--- src/rtl/serial_bus_responder_if.sv ---
// Serial link and register-bus signals of serial_bus_responder.
// The responder is the slave side; the initiator/bus model is the master.
interface serial_bus_responder_if;
  logic        serialin;
  logic        serialout;
  logic        wr;
  logic [15:0] addr;
  logic [15:0] wrdata;
  logic [15:0] rddata;

  modport slave (
    input  serialin,
    input  rddata,
    output serialout,
    output wr,
    output addr,
    output wrdata
  );

  modport master (
    output serialin,
    output rddata,
    input  serialout,
    input  wr,
    input  addr,
    input  wrdata
  );
endinterface

--- src/rtl/serial_bus_responder.sv ---
// Serial command responder: decodes 13-bit frames into register-bus reads/writes
// and returns status/data frames on a concurrent serial transmitter.
module serial_bus_responder #(
  parameter logic [7:0] RDSTAT  = 8'h02,
  parameter logic [7:0] WRSTAT  = 8'h01,
  parameter logic [7:0] BADSTAT = 8'hEE
) (
  input  logic                   clk,
  input  logic                   rst,
  serial_bus_responder_if.slave  bus,
  output logic [15:0]            rdcount,
  output logic [15:0]            wrcount,
  output logic [15:0]            bytecount,
  output logic [15:0]            errcount,
  output logic                   txoverrun
);

  typedef enum logic [1:0] {RX_IDLE, RX_BITS, RX_STOP} rx_state_t;
  typedef enum logic [1:0] {OP_NONE, OP_WR, OP_RD, OP_BAD} op_t;

  function automatic logic [12:0] make_frame(input logic flag, input logic [7:0] d);
    return {2'b01, flag, d, 2'b00};
  endfunction

  logic        sin_q;
  rx_state_t   rx_state_q;
  logic [3:0]  bit_cnt_q;
  logic [8:0]  shift_q;
  logic        stop_err_q;
  logic [31:0] hold_q;
  op_t         op1_q, op2_q;
  logic [15:0] addr_q, wrdata_q;
  logic        wr_q;
  logic [38:0] tx_sh_q, pend_sh_q;
  logic [5:0]  tx_cnt_q, pend_cnt_q;
  logic        pend_v_q;
  logic        sout_q;
  logic [15:0] rdcount_q, wrcount_q, bytecount_q, errcount_q;
  logic        txoverrun_q;

  logic        rsp_v_d;
  logic [38:0] rsp_sh_d;
  logic [5:0]  rsp_cnt_d;
  logic        tx_last_d;

  // Response is built one cycle after the bus access so rddata reflects the new addr.
  always_comb begin
    rsp_v_d   = 1'b0;
    rsp_sh_d  = '0;
    rsp_cnt_d = '0;
    case (op2_q)
      OP_WR: begin
        rsp_v_d   = 1'b1;
        rsp_sh_d  = {make_frame(1'b1, WRSTAT), 26'd0};
        rsp_cnt_d = 6'd13;
      end
      OP_RD: begin
        rsp_v_d   = 1'b1;
        rsp_sh_d  = {make_frame(1'b0, bus.rddata[15:8]), make_frame(1'b0, bus.rddata[7:0]),
                     make_frame(1'b1, RDSTAT)};
        rsp_cnt_d = 6'd39;
      end
      OP_BAD: begin
        rsp_v_d   = 1'b1;
        rsp_sh_d  = {make_frame(1'b1, BADSTAT), 26'd0};
        rsp_cnt_d = 6'd13;
      end
      default: ;
    endcase
  end

  assign tx_last_d = (tx_cnt_q <= 6'd1);

  always_ff @(posedge clk) begin
    if (rst) begin
      sin_q       <= 1'b0;
      rx_state_q  <= RX_IDLE;
      bit_cnt_q   <= '0;
      shift_q     <= '0;
      stop_err_q  <= 1'b0;
      hold_q      <= '0;
      op1_q       <= OP_NONE;
      op2_q       <= OP_NONE;
      addr_q      <= '0;
      wrdata_q    <= '0;
      wr_q        <= 1'b0;
      tx_sh_q     <= '0;
      tx_cnt_q    <= '0;
      pend_sh_q   <= '0;
      pend_cnt_q  <= '0;
      pend_v_q    <= 1'b0;
      sout_q      <= 1'b0;
      rdcount_q   <= '0;
      wrcount_q   <= '0;
      bytecount_q <= '0;
      errcount_q  <= '0;
      txoverrun_q <= 1'b0;
    end else begin
      sin_q <= bus.serialin;
      wr_q  <= 1'b0;
      op1_q <= OP_NONE;
      op2_q <= op1_q;

      case (rx_state_q)
        RX_IDLE: begin
          if (sin_q) begin
            rx_state_q <= RX_BITS;
            bit_cnt_q  <= '0;
          end
        end
        RX_BITS: begin
          shift_q <= {shift_q[7:0], sin_q};
          if (bit_cnt_q == 4'd8) begin
            rx_state_q <= RX_STOP;
            bit_cnt_q  <= '0;
          end else begin
            bit_cnt_q <= bit_cnt_q + 4'd1;
          end
        end
        RX_STOP: begin
          if (bit_cnt_q == 4'd0) begin
            stop_err_q <= sin_q;
            bit_cnt_q  <= 4'd1;
          end else begin
            rx_state_q <= RX_IDLE;
            if (stop_err_q || sin_q) begin
              errcount_q <= errcount_q + 16'd1;
            end else begin
              bytecount_q <= bytecount_q + 16'd1;
              if (!shift_q[8]) begin
                hold_q <= {hold_q[23:0], shift_q[7:0]};
              end else begin
                hold_q <= '0;
                case (shift_q[7:0])
                  8'h01: begin
                    addr_q   <= hold_q[15:0];
                    wrdata_q <= hold_q[31:16];
                    op1_q    <= OP_WR;
                  end
                  8'h02: begin
                    addr_q <= hold_q[15:0];
                    op1_q  <= OP_RD;
                  end
                  default: op1_q <= OP_BAD;
                endcase
              end
            end
          end
        end
        default: rx_state_q <= RX_IDLE;
      endcase

      if (op1_q == OP_WR) begin
        wr_q      <= 1'b1;
        wrcount_q <= wrcount_q + 16'd1;
      end
      if (op1_q == OP_RD) rdcount_q <= rdcount_q + 16'd1;

      // On the final bit the next response (pending first) loads so frames stay back to back.
      sout_q  <= (tx_cnt_q != 6'd0) ? tx_sh_q[38] : 1'b0;
      tx_sh_q <= tx_sh_q << 1;
      if (tx_cnt_q != 6'd0) tx_cnt_q <= tx_cnt_q - 6'd1;
      if (tx_last_d) begin
        if (pend_v_q) begin
          tx_sh_q  <= pend_sh_q;
          tx_cnt_q <= pend_cnt_q;
          pend_v_q <= rsp_v_d;
          if (rsp_v_d) begin
            pend_sh_q  <= rsp_sh_d;
            pend_cnt_q <= rsp_cnt_d;
          end
        end else if (rsp_v_d) begin
          tx_sh_q  <= rsp_sh_d;
          tx_cnt_q <= rsp_cnt_d;
        end
      end else if (rsp_v_d) begin
        pend_sh_q  <= rsp_sh_d;
        pend_cnt_q <= rsp_cnt_d;
        pend_v_q   <= 1'b1;
        if (pend_v_q) txoverrun_q <= 1'b1;
      end
    end
  end

  assign bus.serialout = sout_q;
  assign bus.wr        = wr_q;
  assign bus.addr      = addr_q;
  assign bus.wrdata    = wrdata_q;
  assign rdcount       = rdcount_q;
  assign wrcount       = wrcount_q;
  assign bytecount     = bytecount_q;
  assign errcount      = errcount_q;
  assign txoverrun     = txoverrun_q;

endmodule

--- src/flat_wrapper.sv ---
// flat-port wrapper written by rule: the top's interface ports become plain ports
module serial_bus_responder_flat 
#(
  parameter logic [7:0] RDSTAT  = 8'h02,
  parameter logic [7:0] WRSTAT  = 8'h01,
  parameter logic [7:0] BADSTAT = 8'hEE
)
  (clk, rst, rdcount, wrcount, bytecount, errcount, txoverrun, bus_serialin, bus_rddata, bus_serialout, bus_wr, bus_addr, bus_wrdata);
  serial_bus_responder_if bus_i ();
  input  logic clk;
  input  logic rst;
  output logic [15:0] rdcount;
  output logic [15:0] wrcount;
  output logic [15:0] bytecount;
  output logic [15:0] errcount;
  output logic txoverrun;
  input wire logic [$bits(bus_i.serialin)-1:0] bus_serialin;
  input wire logic [$bits(bus_i.rddata)-1:0] bus_rddata;
  output wire logic [$bits(bus_i.serialout)-1:0] bus_serialout;
  output wire logic [$bits(bus_i.wr)-1:0] bus_wr;
  output wire logic [$bits(bus_i.addr)-1:0] bus_addr;
  output wire logic [$bits(bus_i.wrdata)-1:0] bus_wrdata;
  assign bus_i.serialin = bus_serialin;
  assign bus_i.rddata = bus_rddata;
  assign bus_serialout = bus_i.serialout;
  assign bus_wr = bus_i.wr;
  assign bus_addr = bus_i.addr;
  assign bus_wrdata = bus_i.wrdata;
  serial_bus_responder #(.RDSTAT(RDSTAT), .WRSTAT(WRSTAT), .BADSTAT(BADSTAT)) u_core (.clk(clk), .rst(rst), .bus(bus_i), .rdcount(rdcount), .wrcount(wrcount), .bytecount(bytecount), .errcount(errcount), .txoverrun(txoverrun));
endmodule
--- config.mk ---
export PLATFORM = asap7
export DESIGN_NAME = serial_bus_responder_flat
export DESIGN_NICKNAME = d
export VERILOG_FILES = /design/src/rtl/serial_bus_responder_if.sv /design/src/rtl/serial_bus_responder.sv /design/src/flat_wrapper.sv
export SDC_FILE = /design/constraint.sdc
export NUM_CORES = 1
export LEC_CHECK = 0
export BUFFER_PORTS_ARGS = -buffer_cell BUFx3_ASAP7_75t_R
export CAP_MARGIN = 20
export CORE_UTILIZATION = 50
export CORNER = BC
export CTS_BUF_LIST = BUFx4_ASAP7_75t_R BUFx8_ASAP7_75t_R BUFx16f_ASAP7_75t_R
export DETAILED_ROUTE_END_ITERATION = 12
export PLACE_DENSITY = 0.71
export SYNTH_ARGS = -nofsm -noshare
export SYNTH_HDL_FRONTEND = slang
export SYNTH_SLANG_ARGS = --single-unit
--- constraint.sdc ---
# times in ps, capacitances in fF
create_clock -name clk -period 680 [get_ports clk]
set_clock_uncertainty 10 [all_clocks]
set_input_delay 34 -clock clk [delete_from_list [all_inputs] [get_ports clk]]
set_output_delay 34 -clock clk [all_outputs]
set_load 5 [all_outputs]
* Word-level counts from Yosys, hierarchy flattened *
Cells that the tools add are included.

storage, ports and cells
  logic and storage cells = 101
  input bits = 19
  output and inout port bits = 99
  register bits = 243

operators by class
  equality and inequality tests = 15
  $lt $le $gt $ge = 1
  mux-type cells = 30
  add/sub/neg operators = 6
  bitwise logic cells = 6
  reductions and logical operators = 20

operator list
  operator                                               count
  2-to-1 mux 39 bit                                      6
  one-hot mux 38 bit (3 select lines)                    1
  adder 16 x 1 -> 16 bit, second input constant          4
  2-to-1 mux 6 bit                                       7
  2-to-1 mux 32 bit                                      1
  AND reduction 3 bit                                    5
  2-to-1 mux 4 bit                                       3
  one-hot mux 4 bit (3 select lines)                     1
  one-hot mux 6 bit (2 select lines)                     1
  AND reduction 5 bit                                    2
  equality test 2 bit, second input constant             4
  equality test 8 x 1 -> 1 bit, second input constant    1
  equality test 8 x 2 -> 1 bit, second input constant    1
  inequality test 2 x 1 -> 1 bit, second input constant  4
  OR reduction 2 bit                                     4
  equality test 2 x 1 -> 1 bit, second input constant    3
  <= comparator 6 x 1 -> 1 bit, second input constant    1
  2-to-1 mux 2 bit                                       3
  inverter 1 bit                                         6
  one-hot mux 2 bit (3 select lines)                     1
  nonzero test 6 bit                                     1
  subtractor 6 x 1 -> 6 bit, second input constant       1
  2-to-1 mux 1 bit                                       5
  OR reduction 5 bit                                     1
  other kinds (11)                                       11

* Logic depth before layout (Yosys ltp) *
  depth after elaboration = 6
  mapped depth = 8
  gate-level depth less buffers = 6

* Worst setup path before layout *
OpenSTA, ideal clock, no wires.

  kind = register -> register
  start = reg u_core.rx_state_q[0]
  end = reg u_core.addr_q[12], in the netlist u_core.bus.addr[12]
  clock period less this slack = 232.7 ps
  setup time = 15.2 ps
  setup slack = 447.3 ps
  arrival time = 207.5 ps
  path buffers = 2
  cell stages (with the launch flop) = 8
  required time = 654.8 ps
  cells stage by stage = DFFHQNx1 INVx1 OR4x1 BUFx3 OR4x2 BUFx3 NAND2x1 OA211x2

between the ends
  word-level cells in the longest chain between the ends = 2

ends and longest elaborated chain
  item                                  RTL line                     RTL
  from (decl)                           serial_bus_responder.sv:26   rx_state_t rx_state_q;
  from (signal assigned)                serial_bus_responder.sv:77   rx_state_q <= RX_IDLE;
  from (signal assigned)                serial_bus_responder.sv:107  rx_state_q <= RX_BITS;
  from (signal assigned)                serial_bus_responder.sv:114  rx_state_q <= RX_STOP;
  equality test 2 bit                   serial_bus_responder.sv:104  case (rx_state_q)
  AND reduction 5 bit (no source line)  -
  to (signal assigned)                  serial_bus_responder.sv:136  addr_q <= hold_q[15:0];
  to (signal assigned)                  serial_bus_responder.sv:141  addr_q <= hold_q[15:0];
  to (decl)                             serial_bus_responder.sv:32   logic [15:0] addr_q, wrdata_q;

No other way between the ends.
A chain may end at the register's enable or synchronous reset.

* Final worst setup path *
  start = reg u_core.rx_state_q[0]
  end = reg u_core.wrdata_q[0], in the netlist u_core.bus.wrdata[0]

between the ends
  word-level cells in the longest chain between the ends = 2

ends and longest elaborated chain
  item                                  RTL line                     RTL
  equality test 2 bit                   serial_bus_responder.sv:104
  AND reduction 5 bit (no source line)  -
  to (signal assigned)                  serial_bus_responder.sv:137  wrdata_q <= hold_q[31:16];
  to (decl)                             serial_bus_responder.sv:32

No other way between the ends.

==> results.tsv <==
stage	metric	value	unit
run_status	status	complete, no violations	
yosys	synth_top_cell_area_share	45.8	%
flow_run	maxCapViolCount	0	
sta	fin_tns_setup	0	ps
drt	detail_route.vias_per_cell	6.84	
critical_path	path_max_fanout	32	
sta	drv_slew	0	
layout	instances_no_fill	1316	
placed_design	io_buffers	117	
drt	highest_layer	M5	
clock_tree	clk_pin_slew	13	ps
placed_design	dp.cells	1230	
power	total_power	941	µW
yosys	ys_types	32	
grt	grt_pass1_wl	3880	µm
yosys	netlist_area	136	µm²
sta	worst_pin_slew	161	ps
critical_path	required	730	ps
floorplan	die_x	18.5	µm
sta	setup_ws	308	ps
drt	wirelength	2350	µm
sta	period_minus_slack	372	ps
layout	fin_nets	1198	
clock_tree	cts.sinks	214	
yosys	synthTopCellsByArea	DFFHQNx1 46%, INVx1 5.7%, OA211x2 4.8%, OR3x1 4.6%, NOR2x1 4.3%	
clock_tree	clk_path_buf_depth	3	
critical_path	cp.buffers_inverters	2	
clock_tree	post_cts.repair.setup_buffers	0	
floorplan	coreArea	267	µm²
sta	max_freq	2690	MHz
sta	timing.final.crit_share	54.7	%
drt	wl_m2	964	µm
clock_tree	cts_buffers	25	
clock_tree	cts_tree	built	
clock_tree	clkLatencyLatePin	70	ps
sta	slew_headroom	49.5	%
drt	vias	8996	
yosys	ys_seq_area_share	45.8	%
clock_tree	cts_root_buf	BUFx4	
floorplan	die_y	18.5	µm
placed_design	dp_hpwl	1510	µm
critical_path	crit_chain	INVx1, OR4x1, BUFx3, OR4x2, NAND2x1, OA211x2	
critical_path	endpoint_kind	register	
clock_tree	ctsHtreeMaxLevel	1	
power	p_leak	104	nW
floorplan	io_pins	118	
floorplan	dieArea	343	µm²
critical_path	critPathMaxStageDelay	72	ps
drt	drt_iter0_markers	203	
grt	grt_overflow	0	
yosys	ys_warn_count	1	
sta	report.final.hold_viol_count	0	
yosys	synth_area_leader_cell	DFFHQNx1	
drt	wl_m3	1140	µm
drt	drc_errors	0	
grt	grt_pass1_vias	8504	
critical_path	critPathArrivalTime	422	ps
power	vdd_drop_max	3020	µV
yosys	ys_ff_latch	214	
grt	track_usage	8.15	%
yosys	syn_avg_cell_area	0.129	µm²
drt	wl_m4	161	µm
layout	drive_gt1_share	34.9	%
grt	grt_max_degree	100	
drt	ant_nets	0	
critical_path	cpMaxStageDelayCell	OR4x2	
yosys	syn_nets	1073	
yosys	netlist_instances	1054	
worst_hold_path	min_path_type	in2reg	
critical_path	critical-path-top-delay-family	simple AND/OR/NAND/NOR gates	
critical_path	cp-start-kind	register	
critical_path	path_class	reg2reg	
sta	setup_viol	0	
power	power_density	6050	mW/mm²
layout	n_antenna_cell	0	
placed_design	place_congestion	0.551	
drt	first_pass_iters	4	
drt	post_drt_wl_per_cell	1.78	µm
floorplan	start_util	51.1	%
sta	rsz0062_at_grt	false	
sta	whs	2.80	ps
floorplan	num_rows	60	
placed_design	pre_cts_slack	321	ps
layout	area_delta_synth_final	14.0	%
[worst min-delay path: cells and delay by family]
| family | cells | cell delay, ps |
|---|---|---|
| buf+inv | 3 | 28 |
| simple gates | 1 | 13 |
| compound gates | 2 | 19 |
[what timing repair did]
| action | 4_1_cts | 5_1_grt |
|---|---|---|
| hold endpoints to repair | 41 | 3 |
| hold buffers | 39 | 3 |
| resized for setup | 0 | 0 |
| setup endpoints to repair | 0 | 0 |
[stage by stage]
stage | util (%) | area (µm²)
after floorplan | - | 136
after global placement | 54.5 | 145
after detailed placement | 54.7 | 146
after CTS | 58.2 | 155
after global routing | 58.3 | 155
final | 58.3 | 155
[sequential cells by signal (all words and copies together), names as in the netlist, 4 cells and up]
name and count:
u_core.bus.wrdata 16, u_core.shift_q 9, u_core.pend_sh_q 18, u_core.errcount 16
u_core.rdcount 16, u_core.bytecount 16, u_core.bit_cnt_q 4, u_core.bus.addr 16
u_core.tx_sh_q 36, u_core.wrcount 16, u_core.hold_q 32, u_core.tx_cnt_q 6
[cells by family after synthesis]
| group | synth area share (%) |
|---|---|
| AOI/OAI and AO/OA | 18.1 |
| xor gates and xnor gates | 3.30 |
| buffers and inverters | 9.46 |
| DFF | 45.8 |
| and+or+nand+nor | 23.4 |
[cell usage in the layout, fill, tap and decap left out, types with 2 or more instances in the layout]
cell	n
XNOR2x2	27
OR4x2	4
AND4x2	2
AND4x1	12
INVx1	178
NAND2x1	55
OR4x1	21
OA21x2	50
BUFx2	42
AO21x1	33
AND2x2	51
BUFx3	118
AOI211x1	2
OA22x2	9
NOR2x1	67
OAI22x1	16
BUFx4	14
INVx2	2
OA211x2	56
AOI21x1	16
DFFHQNx1	214
AO32x1	6
OAI21x1	29
OR3x1	72
OR2x2	8
OR5x1	15
BUFx8	29
AND3x1	40
[synthesized netlist by cell type]
cell type / n
OR4x1: 21
OAI22x1: 16
AO32x1: 6
NOR2x1: 67
OA211x2: 56
NAND3x2: 1
AND2x2: 51
OR2x2: 8
BUFx6f: 3
INVx1: 179
XNOR2x2: 27
OR3x1: 72
BUFx2: 55
OAI21x1: 29
AOI21x1: 16
DFFHQNx1: 214
AND4x2: 2
AO221x2: 1
AND5x1: 1
AO21x1: 33
OA21x2: 50
AND3x1: 40
AND3x2: 1
BUFx4: 1
OR5x1: 15
OA22x2: 9
AOI211x1: 2
OR4x2: 4
BUFx3: 6
XNOR2x1: 1
AND4x1: 12
NAND2x1: 55
[where the power goes]
part | total (mW) | internal [mW] | switching, mW
clock network | 0.405 | 0.240 | 0.164
registers | 0.489 | 0.484 | 0.00561
logic | 0.0471 | 0.0208 | 0.0263
[per-layer routing]
metal | up-vias | global-route usage (%)
M7 | - | 0
M6 | 0 | 0
M5 | 0 | 2.35
M4 | 108 | 1.94
M3 | 381 | 16.3
M2 | 4772 | 19.3
M1 | 3735 | -
[worst paths after layout]
| check | startpoint | end | slack (ps) | depth (start not counted) |
|---|---|---|---|---|
| hold reg to reg | u_core.tx_sh_q[23] | u_core.tx_sh_q[24] | 21 | 1 |
| hold / removal | bus_rddata[2] | u_core.tx_sh_q[17] | 3 | 6 |
| setup / recovery | u_core.rx_state_q[0] | u_core.bus.wrdata[0] | 308 | 6 |
| setup reg to reg | u_core.rx_state_q[0] | u_core.bus.wrdata[0] | 308 | 6 |
[final cells by class]
cell class                 count  area [µm²]
clock buffer                  43        6.50
clock inverter                 1      0.0583
fill                        1444         111
inverter                     179        7.84
multi-input combinational    596        61.1
sequential                   214        62.4
tap                          120        3.50
timing repair buffer         163        14.1
Power figures use the tool's default switching activity.
